## src/rtl/uart_pkg.sv

```systemverilog
// -----------------------------------------------------------------------------
// uart_pkg
// Shared UART constants. The baud divisor is derived in fixed point with
// NB_FRAC fraction bits:
//   DIV_INT.DIV_FRAC = CLK_FREQ_HZ / (BAUD * OVERSAMPLE).
// For 50 MHz, 19200 baud and x16 oversampling this is 162 + 12/16.
// -----------------------------------------------------------------------------
package uart_pkg;

  localparam int CLK_FREQ_HZ = 50_000_000;
  localparam int BAUD        = 19200;
  localparam int OVERSAMPLE  = 16;
  localparam int NB_FRAC     = 4;

  // Truncated fixed-point divisor. The numerator (8e8) still fits in a
  // signed 32-bit int.
  localparam int DIV_FIXED   = (CLK_FREQ_HZ * (2 ** NB_FRAC)) / (BAUD * OVERSAMPLE);
  localparam int DIV_INT     = DIV_FIXED / (2 ** NB_FRAC);
  localparam int DIV_FRAC    = DIV_FIXED % (2 ** NB_FRAC);

  // The smallest integer divisor the tick generator honours. A divisor of
  // 0 or 1 would leave no idle cycle between ticks.
  localparam int DIV_INT_MIN = 2;

endpackage

```

## src/rtl/baud_os_phase_counter.sv

```systemverilog
// -----------------------------------------------------------------------------
// baud_os_phase_counter
// Counts oversample ticks within one UART bit. It wraps from N_OVERSAMPLE-1
// to 0 and raises o_wrap for the single cycle after the wrapping advance.
// A preload re-centres the phase at mid-bit, which is used on a start-bit
// restart.
// Ports:
//   i_clock    rising-edge clock
//   i_reset    synchronous active-high reset (phase 0, no wrap)
//   i_advance  one oversample tick occurred this cycle
//   i_preload  force the phase to N_OVERSAMPLE/2 (wins over i_advance)
//   o_phase    current phase, registered
//   o_wrap     registered wrap pulse, coincident with the phase returning to 0
// -----------------------------------------------------------------------------
module baud_os_phase_counter #(
  parameter int N_OVERSAMPLE = 16,
  parameter int NB_OS        = $clog2(N_OVERSAMPLE)
) (
  input  logic             i_clock,
  input  logic             i_reset,
  input  logic             i_advance,
  input  logic             i_preload,
  output logic [NB_OS-1:0] o_phase,
  output logic             o_wrap
);

  localparam logic [NB_OS-1:0] PHASE_LAST = NB_OS'(N_OVERSAMPLE - 1);
  localparam logic [NB_OS-1:0] PHASE_MID  = NB_OS'(N_OVERSAMPLE / 2);

  logic [NB_OS-1:0] r_phase;
  logic             r_wrap;

  // NOTE: registers are written only with non-blocking assignments, so every
  // flop in the design samples pre-edge values regardless of process order.
  always_ff @(posedge i_clock) begin
    if (i_reset) begin
      r_phase <= '0;
      r_wrap  <= 1'b0;
    end else if (i_preload) begin
      r_phase <= PHASE_MID;
      r_wrap  <= 1'b0;
    end else if (i_advance) begin
      // Compare against the last phase rather than relying on natural
      // overflow, so a non-power-of-two N_OVERSAMPLE also works.
      if (r_phase == PHASE_LAST) begin
        r_phase <= '0;
        r_wrap  <= 1'b1;
      end else begin
        r_phase <= r_phase + NB_OS'(1);
        r_wrap  <= 1'b0;
      end
    end else begin
      r_wrap <= 1'b0;
    end
  end

  assign o_phase = r_phase;
  assign o_wrap  = r_wrap;

endmodule

```

## src/rtl/baud_tick_gen_frac.sv

```systemverilog
// -----------------------------------------------------------------------------
// baud_tick_gen_frac
// Fractional baud-tick generator. It emits a one-cycle oversample tick with an
// average period of div_int + div_frac/2^NB_FRAC cycles, and a bit tick every
// N_OVERSAMPLE oversample ticks. A new divisor is staged in a shadow register
// and takes effect at the next period boundary or restart. A restart realigns
// the phase to mid-bit when a start bit is detected.
// Ports:
//   i_clock       rising-edge clock
//   i_reset       synchronous active-high reset
//   i_enable      run (1) / freeze (0)
//   i_div_int     new integer divisor
//   i_div_frac    new fractional divisor
//   i_div_load    strobe: capture i_div_int/i_div_frac into the shadow register
//   i_restart     strobe: realign the phase (acts even while disabled)
//   o_tick        registered oversample tick
//   o_bit_tick    registered bit tick, always coincident with o_tick
//   o_os_phase    current oversample phase
//   o_div_active  active divisor {int, frac}
// -----------------------------------------------------------------------------
module baud_tick_gen_frac
  import uart_pkg::DIV_INT_MIN;
#(
  parameter int NB_DIV           = 16,
  parameter int NB_FRAC          = uart_pkg::NB_FRAC,
  parameter int N_OVERSAMPLE     = uart_pkg::OVERSAMPLE,
  parameter int DEFAULT_DIV_INT  = uart_pkg::DIV_INT,
  parameter int DEFAULT_DIV_FRAC = uart_pkg::DIV_FRAC,
  localparam int NB_OS           = $clog2(N_OVERSAMPLE)
) (
  input  logic                      i_clock,
  input  logic                      i_reset,
  input  logic                      i_enable,
  input  logic [NB_DIV-1:0]         i_div_int,
  input  logic [NB_FRAC-1:0]        i_div_frac,
  input  logic                      i_div_load,
  input  logic                      i_restart,
  output logic                      o_tick,
  output logic                      o_bit_tick,
  output logic [NB_OS-1:0]          o_os_phase,
  output logic [NB_DIV+NB_FRAC-1:0] o_div_active
);

  localparam logic [NB_DIV-1:0]  DEF_INT  = NB_DIV'(DEFAULT_DIV_INT);
  localparam logic [NB_FRAC-1:0] DEF_FRAC = NB_FRAC'(DEFAULT_DIV_FRAC);

  // Integer divisors below the minimum are treated as the minimum.
  function automatic logic [NB_DIV-1:0] clamp_div(input logic [NB_DIV-1:0] d);
    return (d < NB_DIV'(DIV_INT_MIN)) ? NB_DIV'(DIV_INT_MIN) : d;
  endfunction

  logic [NB_DIV-1:0]  r_cnt;
  logic [NB_FRAC-1:0] r_acc;
  logic [NB_DIV-1:0]  r_div_int;
  logic [NB_FRAC-1:0] r_div_frac;
  logic [NB_DIV-1:0]  r_shd_int;
  logic [NB_FRAC-1:0] r_shd_frac;
  logic               r_pending;
  logic               r_tick;

  logic               w_boundary;
  logic               w_advance;
  logic [NB_DIV-1:0]  w_bnd_int;
  logic [NB_FRAC-1:0] w_bnd_frac;
  logic [NB_DIV-1:0]  w_rst_int;
  logic [NB_FRAC-1:0] w_rst_frac;
  logic [NB_FRAC:0]   w_acc_sum;
  logic [NB_DIV-1:0]  w_bnd_reload;
  logic [NB_DIV-1:0]  w_rst_reload;
  logic [NB_OS-1:0]   w_phase;
  logic               w_bit_tick;

  // NOTE: every signal in this block is assigned on every path, so no latch
  // is inferred.
  always_comb begin
    w_boundary = i_enable && (r_cnt == '0);
    w_advance  = w_boundary && !i_restart;

    // At a boundary, a pending shadow value becomes active before it is used.
    w_bnd_int  = r_pending ? r_shd_int  : r_div_int;
    w_bnd_frac = r_pending ? r_shd_frac : r_div_frac;

    // A restart also applies a load that arrives in the same cycle.
    w_rst_int  = i_div_load ? i_div_int  : w_bnd_int;
    w_rst_frac = i_div_load ? i_div_frac : w_bnd_frac;

    // The accumulator carry stretches this period by one cycle. That spreads
    // the fractional part evenly over 2^NB_FRAC periods.
    w_acc_sum    = {1'b0, r_acc} + {1'b0, w_bnd_frac};
    w_bnd_reload = clamp_div(w_bnd_int) - NB_DIV'(1) + NB_DIV'(w_acc_sum[NB_FRAC]);
    w_rst_reload = clamp_div(w_rst_int) - NB_DIV'(1);
  end

  always_ff @(posedge i_clock) begin
    if (i_reset) begin
      r_cnt      <= clamp_div(DEF_INT) - NB_DIV'(1);
      r_acc      <= '0;
      r_div_int  <= DEF_INT;
      r_div_frac <= DEF_FRAC;
      r_shd_int  <= DEF_INT;
      r_shd_frac <= DEF_FRAC;
      r_pending  <= 1'b0;
      r_tick     <= 1'b0;
    end else begin
      // The shadow register captures a load in every mode, including while
      // frozen.
      if (i_div_load) begin
        r_shd_int  <= i_div_int;
        r_shd_frac <= i_div_frac;
      end

      if (i_restart) begin
        r_cnt      <= w_rst_reload;
        r_acc      <= '0;
        r_div_int  <= w_rst_int;
        r_div_frac <= w_rst_frac;
        r_pending  <= 1'b0;
        r_tick     <= 1'b0;
      end else if (w_boundary) begin
        r_cnt      <= w_bnd_reload;
        r_acc      <= w_acc_sum[NB_FRAC-1:0];
        r_div_int  <= w_bnd_int;
        r_div_frac <= w_bnd_frac;
        // A load that coincides with the boundary waits for the next one.
        r_pending  <= i_div_load;
        r_tick     <= 1'b1;
      end else begin
        if (i_enable) begin
          r_cnt <= r_cnt - NB_DIV'(1);
        end
        if (i_div_load) begin
          r_pending <= 1'b1;
        end
        r_tick <= 1'b0;
      end
    end
  end

  baud_os_phase_counter #(
    .N_OVERSAMPLE (N_OVERSAMPLE),
    .NB_OS        (NB_OS)
  ) u_phase (
    .i_clock   (i_clock),
    .i_reset   (i_reset),
    .i_advance (w_advance),
    .i_preload (i_restart),
    .o_phase   (w_phase),
    .o_wrap    (w_bit_tick)
  );

  assign o_tick       = r_tick;
  assign o_bit_tick   = w_bit_tick;
  assign o_os_phase   = w_phase;
  assign o_div_active = {r_div_int, r_div_frac};

endmodule

```

## config.mk

```make
export PLATFORM = asap7
export DESIGN_NAME = baud_tick_gen_frac
export DESIGN_NICKNAME = d
export VERILOG_FILES = /design/src/rtl/uart_pkg.sv /design/src/rtl/baud_os_phase_counter.sv /design/src/rtl/baud_tick_gen_frac.sv
export SDC_FILE = /design/constraint.sdc
export NUM_CORES = 1
export LEC_CHECK = 0
export BUFFER_PORTS_ARGS = -buffer_cell BUFx2_ASAP7_75t_R
export CORE_ASPECT_RATIO = 0.8
export CORE_MARGIN = 1.2
export CORE_UTILIZATION = 55
export CORNER = BC
export CTS_CLUSTER_DIAMETER = 8
export DETAILED_ROUTE_END_ITERATION = 10
export PLACE_DENSITY = 0.79
export SYNTH_ARGS = -nofsm -noshare
export SYNTH_HDL_FRONTEND = slang
export SYNTH_SLANG_ARGS = --single-unit
```

## constraint.sdc

```tcl
# times in ps, capacitances in fF
create_clock -name i_clock -period 936 [get_ports i_clock]
set_input_delay 93.6 -clock i_clock [delete_from_list [all_inputs] [get_ports i_clock]]
set_output_delay 93.6 -clock i_clock [all_outputs]
set_load 1 [all_outputs]
```

==> results of run 1 <==
==> power breakdown <==
part / total (mW) / internal, mW / switching (mW)
registers: 0.124 / 0.115 / 0.00850
clock network: 0.107 / 0.0629 / 0.0442
logic: 0.0821 / 0.0392 / 0.0428
total: 0.313 / 0.217 / 0.0955
==> worst paths after layout <==
path,to,slack (ps),cells past startpoint
worst max-delay path,r_cnt[12],495,10
worst min-delay path,r_div_frac[1],43,1
worst max register to register,r_cnt[12],495,10
worst min register to register,r_div_frac[1],43,1
==> metrics by stage <==
stage / utilization [%] / hold slack [ps]
floorplan: - / 40.71
global placement: 59.52 / 42.23
detailed placement: 59.52 / 42.19
CTS: 61.39 / 42.77
global route: 61.39 / 44.56
finish: 61.39 / 42.53
==> cell families (layout without fill, tap and decap cells) <==
family / after synthesis / after routing / share of synthesized area (%)
AND/OR/NAND/NOR: 227 / 227 / 28.63
AO/OA/AOI/OAI: 190 / 190 / 32.11
buffers and inverters: 90 / 122 / 7.093
flip-flops: 67 / 67 / 26.77
XOR/XNOR: 21 / 21 / 4.655
adder cells (fa/ha/maj): 3 / 3 / 0.7393
==> worst reg2reg max path, stage by stage (launching register included) <==
cell,delay (ps)
DFFHQNx1,103
INVx2,90
AO21x1,33
OR2x2,21
FAx1,24
MAJx2,33
AOI21x1,26
AND5x1,38
XNOR2x2,27
AO221x1,22
OA211x2,22
==> area by class of cell <==
class | count | area, sq um | area share [%]
clock inverter | 3 | 0.2479 | 0.3158
sequential | 67 | 19.54 | 24.89
timing repair buffer | 50 | 3.645 | 4.644
tap | 74 | 2.158 | 2.749
clock buffer | 13 | 2.143 | 2.731
inverter | 56 | 2.493 | 3.177
multi-input combinational | 441 | 48.26 | 61.49
==> flip-flops by register name, summed over array words and instances (netlist names) <==
name / flops
o_tick: 1
r_acc: 4
r_cnt: 16
r_div_frac: 4
r_div_int: 16
r_pending: 1
r_shd_frac: 4
r_shd_int: 16
u_phase.o_phase: 4
u_phase.o_wrap: 1
==> layout by cell type, fill, tap and decap left out, types with 3 or more instances in the layout <==
| cell type | count |
|---|---|
| AND2x2 | 44 |
| INVx3 | 3 |
| OR5x1 | 3 |
| AOI21x1 | 15 |
| AO32x1 | 3 |
| OA21x2 | 30 |
| OA211x2 | 37 |
| NAND2x1 | 63 |
| AND5x1 | 6 |
| BUFx4 | 9 |
| AND4x1 | 13 |
| AOI211x1 | 26 |
| NOR3x1 | 4 |
| NOR2x1 | 31 |
| AO21x1 | 43 |
| OR3x1 | 14 |
| OAI21x1 | 17 |
| BUFx2 | 50 |
| OR2x2 | 14 |
| OR4x1 | 11 |
| OA31x2 | 7 |
| AND3x1 | 21 |
| INVx1 | 54 |
| XNOR2x2 | 17 |
| DFFHQNx1 | 67 |
==> per-layer routing <==
metal	wire, um	vias to the layer above	global-route usage (%)
M7	0	-	0
M6	0	0	0
M3	761	403	19.89
M1	-	2154	-
M4	201	39	3.010
M5	36	0	2.159
M2	639	3018	25.90
==> results.py, run 1 <==
metrics = {
    "status": {
        "status": "completed",
    },
    "placed_design": {
        "placed_cells": 688,
        "place_area_sq_um": 76.09,
        "dp_hpwl_um": 1193,
        "place.port_buffers": 50,
        "place_congestion": 0.5976,
        "pre_cts_ws_ps": 485.5,
    },
    "cts": {
        "clk_pin_slew_ps": 17,
        "h-tree-depth": 3,
        "cts_tree": "done",
        "cts.sinks": 67,
        "postCtsHoldBufs": 0,
        "cts_resized": 0,
        "cts_buffer_depth": 2,
        "root_buffer": "BUFx4",
        "cts_setup_buffers": 0,
        "insertion_delay_ps": 49,
        "cts_made_buffers": 9,
    },
    "synth": {
        "synth_nets": 625,
        "synth_area_leaders": "DFFHQNx1 (27%), NAND2x1 (7.6%), AOI211x1 (6.2%)",
        "synth_largest_type_area_fraction_pct": 26.77,
        "seq_area_frac_synth_pct": 26.77,
        "synth_warnings": 1,
        "yosys.area.top_type": "DFFHQNx1",
        "synth_cells": 598,
        "ys_types": 42,
        "yosys_most_used_dff": "DFFHQNx1",
        "ys_seq_elements": 67,
        "synthArstFlopShare_pct": 0,
        "syn_area_sq_um": 72.97,
        "avgSynthCellArea_sq_um": 0.1220,
        "synthTopCellsByCount": "DFFHQNx1 (67), NAND2x1 (63), INVx1 (54)",
        "yosysMostFrequentCell": "DFFHQNx1",
    },
    "worst_setup_path": {
        "slowest_stage": "DFFHQNx1",
        "worst_ep_arrival_time_ps": 486,
        "r2r_start": "r_pending",
        "crit_start": "r_pending",
        "crit_buf_inv": 1,
        "worstSetupStartpointType": "flip-flop",
        "critPathKind": "flip-flop to flip-flop",
        "cp_top_family": "flip-flops",
        "path_cells": "INVx2 -> AO21x1 -> OR2x2 -> FAx1 -> MAJx2 -> AOI21x1 -> AND5x1 -> XNOR2x2 -> AO221x1 -> OA211x2",
        "required_ps": 981,
        "max_stage_delay_ps": 103,
        "cp_max_fo": 32,
        "cp-end-kind": "flip-flop",
    },
    "timing": {
        "layout_setup_ws_ps": 494.8,
        "max_freq_ghz": 2.266,
        "finalHoldViolCount": 0,
        "maxSlewViolCount": 0,
        "period_needed_ps": 441.2,
        "maxSlewHeadroom_pct": 37.62,
        "skew_ps": 4.299,
        "setup_viol": 0,
        "min_period_over_period_pct": 47.14,
        "rsz0062_at_grt": "false",
        "tns_ps": 0,
        "worstMarginPinSlew_ps": 199.6,
    },
    "worst_hold_path": {
        "min_from": "r_div_frac[1]",
        "min_path_type": "flip-flop to flip-flop",
    },
    "power": {
        "totalPowerFinal_mw": 0.3131,
        "power_density_nw_per_um2": 3989,
        "max-vdd-ir-drop_mv": 1.439,
        "p_leak_nw": 48.38,
    },
    "grt": {
        "grt.overflow.total": 0,
        "grt_usage_pct": 10.45,
        "grt_pass1_vias": 5233,
        "grt_max_degree": 47,
        "grt_pass1_wl_um": 2625,
    },
    "floorplan": {
        "die_h_um": 12.70,
        "die_area_sq_um": 194.1,
        "ioPinCount": 51,
        "coreArea_sq_um": 127.9,
        "start_util_pct": 57.08,
        "die_w_um": 15.28,
        "rows": 37,
    },
    "routing": {
        "drtPass1Iterations": 4,
        "routedWlPerCell_um": 2.328,
        "final_antenna_net_count": 0,
        "drt_iter0_markers": 147,
        "vias_per_cell": 7.974,
        "drc": 0,
        "num_vias": 5614,
        "wl_um": 1639,
    },
    "layout": {
        "final_cells": 704,
        "fin_nets": 652,
        "syn_to_final_growth_pct": 7.552,
        "diodes": 0,
        "layout-drive-gt1-share_pct": 36.67,
        "fin_area_sq_um": 78.48,
        "nFillCells": 669,
    },
    "run": {
        "drv_cap": 0,
    },
}
Power figures use the tool's default switching activity.
==> run 2: changes to the inputs <==
PLACE_DENSITY = 0.82   (was 0.79)
clock period = 400 ps   (was 936 ps; I/O delays follow)
==> run 2 against run 1 <==
  * Register-to-register slack got worse by 420 ps
  * Clock power rose to 2.8 times the previous value
  * Core utilization rose by 0.86 points
  * Combinational power rose by 140%
  * Largest power group is now clock
  * Largest cell class unchanged
  * Worst setup slack got worse by 420 ps
  * Highest routed layer unchanged
==> results.py, run 2 (synthesis results as in run 1) <==
metrics = {
    "cts": {
        "postCtsHoldBufs": 0,
        "cts_resized": 0,
        "cts.sinks": 67,
        "cts_buffer_depth": 2,
        "cts_setup_buffers": 0,
        "cts_tree": "done",
        "cts_made_buffers": 9,
        "insertion_delay_ps": 49,
        "h-tree-depth": 3,
        "root_buffer": "BUFx4",
        "clk_pin_slew_ps": 18,
    },
    "grt": {
        "grt_pass1_wl_um": 2578,
        "grt_max_degree": 42,
        "grt_usage_pct": 10.23,
        "grt_pass1_vias": 5143,
        "grt.overflow.total": 0,
    },
    "timing": {
        "worstMarginPinSlew_ps": 144.4,
        "rsz0062_at_grt": "false",
        "max_freq_ghz": 3.039,
        "skew_ps": 4.191,
        "period_needed_ps": 329.1,
        "finalHoldViolCount": 0,
        "maxSlewHeadroom_pct": 54.88,
        "setup_viol": 0,
        "maxSlewViolCount": 0,
        "layout_setup_ws_ps": 70.93,
        "holdWs_ps": 12.90,
        "tns_ps": 0,
        "min_period_over_period_pct": 82.27,
    },
    "layout": {
        "fin_nets": 658,
        "syn_to_final_growth_pct": 9.051,
        "layout-drive-gt1-share_pct": 37.26,
        "layout_commonest_cell": "DFFHQNx1",
        "final_cell_mix": "DFFHQNx1 (67), NAND2x1 (63), INVx1 (54)",
        "final_cells": 710,
        "diodes": 0,
        "largestRegisters": "r_cnt: 16 flops, r_div_int: 16 flops, r_shd_int: 16 flops",
        "postLayoutCoreUtil_pct": 62.24,
    },
    "routing": {
        "final_antenna_net_count": 0,
        "drt_iter0_markers": 118,
        "vias_per_cell": 8.101,
        "drc": 0,
        "drtPass1Iterations": 3,
        "num_vias": 5752,
        "routedWlPerCell_um": 2.293,
        "wl_um": 1628,
    },
    "floorplan": {
        "start_util_pct": 57.08,
        "die_h_um": 12.70,
        "die_area_sq_um": 194.1,
        "rows": 37,
        "coreArea_sq_um": 127.9,
        "die_w_um": 15.28,
        "ioPinCount": 51,
    },
    "worst_setup_path": {
        "path_cells": "BUFx3 -> AND2x2 -> AO33x2 -> AND5x1 -> AOI21x1 -> AND5x1 -> XNOR2x2 -> AO221x1 -> OA211x2",
        "slowest_stage": "DFFHQNx1",
        "worstSetupStartpointType": "flip-flop",
        "cp_top_family": "compound AO/OA/AOI/OAI gates",
        "critPathKind": "flip-flop to flip-flop",
        "max_stage_delay_ps": 50,
        "worst_ep_arrival_time_ps": 375,
        "cp-end-kind": "flip-flop",
        "cpMostUsedCell": "AND5x1",
        "cp_max_fo": 28,
        "crit_buf_inv": 1,
        "required_ps": 446,
    },
    "power": {
        "max-vdd-ir-drop_mv": 3.275,
        "power_density_nw_per_um2": 9849,
        "p_leak_nw": 49.47,
    },
    "worst_hold_path": {
        "min_path_type": "input pin to flip-flop",
    },
    "placed_design": {
        "place.port_buffers": 50,
        "placed_cells": 694,
        "place_congestion": 0.5910,
        "pre_cts_ws_ps": 67.67,
        "dp_hpwl_um": 1185,
    },
    "run": {
        "drv_cap": 0,
    },
    "status": {
        "status": "completed",
    },
}
[run 2: power breakdown]
| part | internal [mW] | switching (mW) | leakage (nW) |
|---|---|---|---|
| clock | 0.197 | 0.105 | 2.72 |
| combinational | 0.0914 | 0.102 | 36.3 |
| sequential | 0.270 | 0.0185 | 10.5 |
[run 2: through the flow]
step | cell area [sq um] | power (mW)
6_report | 79.58 | 0.7837
5_1_grt | 79.58 | 0.7997
4_1_cts | 79.58 | 0.7821
3_5_place_dp | 76.62 | 0.4884
3_3_place_gp | 76.62 | 0.4857
2_1_floorplan | 72.97 | 0.4594
[run 2: area by class of cell]
cell class                      instances  area (sq um)
Clock inverter                          1        0.1021
Sequential cell                        67         19.54
Inverter                               56         2.493
Clock buffer                           15         2.858
Fill cell                             650         48.27
Multi-Input combinational cell        441         48.26
Tap cell                               74         2.158
Timing Repair Buffer                   56         4.170
[run 2: worst paths after layout]
path,end,slack (ps),start,depth (start not counted)
worst max-delay path,r_cnt[12],71,r_pending,9
worst min-delay path,r_shd_frac[1],13,i_div_frac[1],2
worst max register to register,r_cnt[12],71,r_pending,9
worst min register to register,r_div_int[2],42,r_div_int[2],1
[run 2: metal layers]
| metal | up-vias | part of all wire, % | track usage (%) | wire length [um] |
|---|---|---|---|---|
| M1 | 2168 | - | - | - |
| M2 | 3062 | 38 | 25.36 | 617 |
| M3 | 479 | 46 | 19.41 | 757 |
| M4 | 43 | 13 | 2.907 | 217 |
| M5 | 0 | 2.2 | 2.180 | 36 |
| M6 | 0 | 0 | 0 | 0 |
| M7 | - | 0 | 0 | 0 |
==> run 3: changes to the inputs <==
PLACE_DENSITY = 0.79   (was 0.82)
clock period = 316 ps   (was 400 ps; I/O delays follow)
==> run 3 against run 2 <==
  * Critical path depth unchanged
  * Critical endpoint is now r_cnt[2]
  * Worst setup slack worse by 61 ps
  * Via count about the same
  * First-iteration DRC count up 58%
  * Highest routed layer is now M6
  * Clock skew down 0.69 ps
==> results.py, run 3 (synthesis results as in run 1) <==
metrics = {
    "cts": {
        "cts.sinks": 67,
        "cts_tree": "done",
        "h-tree-depth": 3,
        "cts_setup_buffers": 0,
        "postCtsHoldBufs": 0,
        "clk_pin_slew_ps": 17,
        "root_buffer": "BUFx4",
        "cts_resized": 0,
        "cts_made_buffers": 9,
        "cts_buffer_depth": 2,
        "insertion_delay_ps": 48,
    },
    "routing": {
        "drt_iter0_markers": 187,
        "wl_m4_um": 206,
        "drtPass1Iterations": 4,
        "num_vias": 5756,
        "routedWlPerCell_um": 2.293,
        "vias_per_cell": 7.961,
        "final_antenna_net_count": 0,
        "m2_length_um": 650,
        "wl_um": 1658,
        "highest_layer": "M6",
        "routed-wl-m3_um": 758,
        "drc": 0,
    },
    "layout": {
        "syn_to_final_growth_pct": 10.41,
        "fin_nets": 671,
        "final_cells": 723,
        "diodes": 0,
        "final_cell_mix": "DFFHQNx1 (66), NAND2x1 (63), INVx1 (54)",
        "layout_commonest_cell": "DFFHQNx1",
        "layout-drive-gt1-share_pct": 38.67,
        "largestRegisters": "r_cnt: 16 flops, r_div_int: 16 flops, r_shd_int: 16 flops",
    },
    "power": {
        "totalPowerFinal_mw": 0.9509,
        "p_leak_nw": 50.54,
        "max-vdd-ir-drop_mv": 5.266,
        "power_density_nw_per_um2": 11800,
    },
    "floorplan": {
        "die_h_um": 12.70,
        "rows": 37,
        "die_w_um": 15.28,
        "start_util_pct": 57.08,
        "coreArea_sq_um": 127.9,
        "ioPinCount": 51,
        "die_area_sq_um": 194.1,
    },
    "timing": {
        "maxSlewViolCount": 0,
        "rsz0062_at_grt": "false",
        "max_freq_ghz": 3.269,
        "skew_ps": 3.505,
        "tns_ps": 0,
        "min_period_over_period_pct": 96.81,
        "setup_viol": 0,
        "finalHoldViolCount": 0,
        "maxSlewHeadroom_pct": 64.56,
        "worstMarginPinSlew_ps": 113.4,
        "period_needed_ps": 305.9,
    },
    "worst_setup_path": {
        "cp-end-kind": "flip-flop",
        "required_ps": 362,
        "r2r_end": "r_cnt[2]",
        "r2r_start": "r_pending",
        "critPathKind": "flip-flop to flip-flop",
        "regToRegSetupSlack_ps": 10,
        "cp-endpoint": "r_cnt[2]",
        "crit_start": "r_pending",
        "cp_max_fo": 25,
        "path_cells": "BUFx6f -> NAND2x1 -> OA211x2 -> OR4x1 -> OR5x1 -> OA21x2 -> XNOR2x1 -> AO222x2 -> AND2x2",
        "max_stage_delay_ps": 51,
        "rr_worst_depth": 9,
        "worst_ep_arrival_time_ps": 352,
        "worstSetupStartpointType": "flip-flop",
        "slowest_stage": "DFFHQNx2",
    },
    "status": {
        "status": "completed",
    },
    "placed_design": {
        "place.port_buffers": 50,
        "dp_hpwl_um": 1257,
        "place_congestion": 0.6000,
        "placed_cells": 706,
    },
    "grt": {
        "grt_pass1_wl_um": 2634,
        "grt_usage_pct": 10.54,
        "grt.overflow.total": 0,
        "grt_pass1_vias": 5213,
        "grt_max_degree": 34,
    },
    "worst_hold_path": {
        "min_path_type": "input pin to flip-flop",
    },
    "run": {
        "drv_cap": 0,
    },
}
run 3: cell types whose count changed in the layout (fill, tap and decap cells not counted), moves of 2 or more:
| cell | delta |
|---|---|
| BUFx24 | -2 |
| BUFx12 | +2 |
| BUFx3 | +8 |
| BUFx6f | +4 |
run 3: area by class of cell:
class,count,area (sq um)
Sequential cell,67,19.55
Tap cell,74,2.158
Multi-Input combinational cell,441,48.26
Clock buffer,16,2.566
Fill cell,676,47.28
Inverter,56,2.508
Timing Repair Buffer,69,5.526
run 3: worst min-delay path by stage:
stage,start,endpoint,slack (ps),cells after the start
final,i_div_frac[1],r_shd_frac[1],5,2
after global routing,i_div_frac[1],r_shd_frac[1],2,2
after CTS,i_reset,r_cnt[3],0.8,2
after detailed placement,r_div_int[0],r_div_int[0],42,1
after global placement,r_div_frac[1],r_div_frac[1],42,1
after floorplan,r_div_frac[0],r_div_frac[0],41,1
run 3: worst max-delay path: cells and delay by family (launching register included):
| family | cells | cell delay, ps |
|---|---|---|
| buffers and inverters | 1 | 23 |
| AOI/OAI and AO/OA | 3 | 92 |
| DFF | 1 | 51 |
| xor gates and xnor gates | 1 | 21 |
| and+or+nand+nor | 4 | 104 |
run 3: stage by stage:
stage	utilization, %	instance area [sq um]	setup slack [ps]	hold WS [ps]
6_report	63.02	80.57	10.10	4.583
3_5_place_dp	60.95	77.93	13.35	42.10
4_1_cts	62.96	80.50	14.80	0.8033
5_1_grt	63.02	80.57	5.702	2.440
3_3_place_gp	60.95	77.93	16.83	42.32
2_1_floorplan	-	73.03	0.7189	40.71
run 3: power breakdown:
group | internal, mW | switching [mW]
logic | 0.120 | 0.133
registers | 0.342 | 0.0220
clock network | 0.213 | 0.121
total | 0.675 | 0.276
run 3: routing by layer:
layer / GRT usage, % / vias to the layer above
M6: 0 / 0
M3: 19.80 / 445
M7: 0 / -
M1: - / 2193
M4: 3.378 / 44
M2: 25.87 / 3072
M5: 2.455 / 2
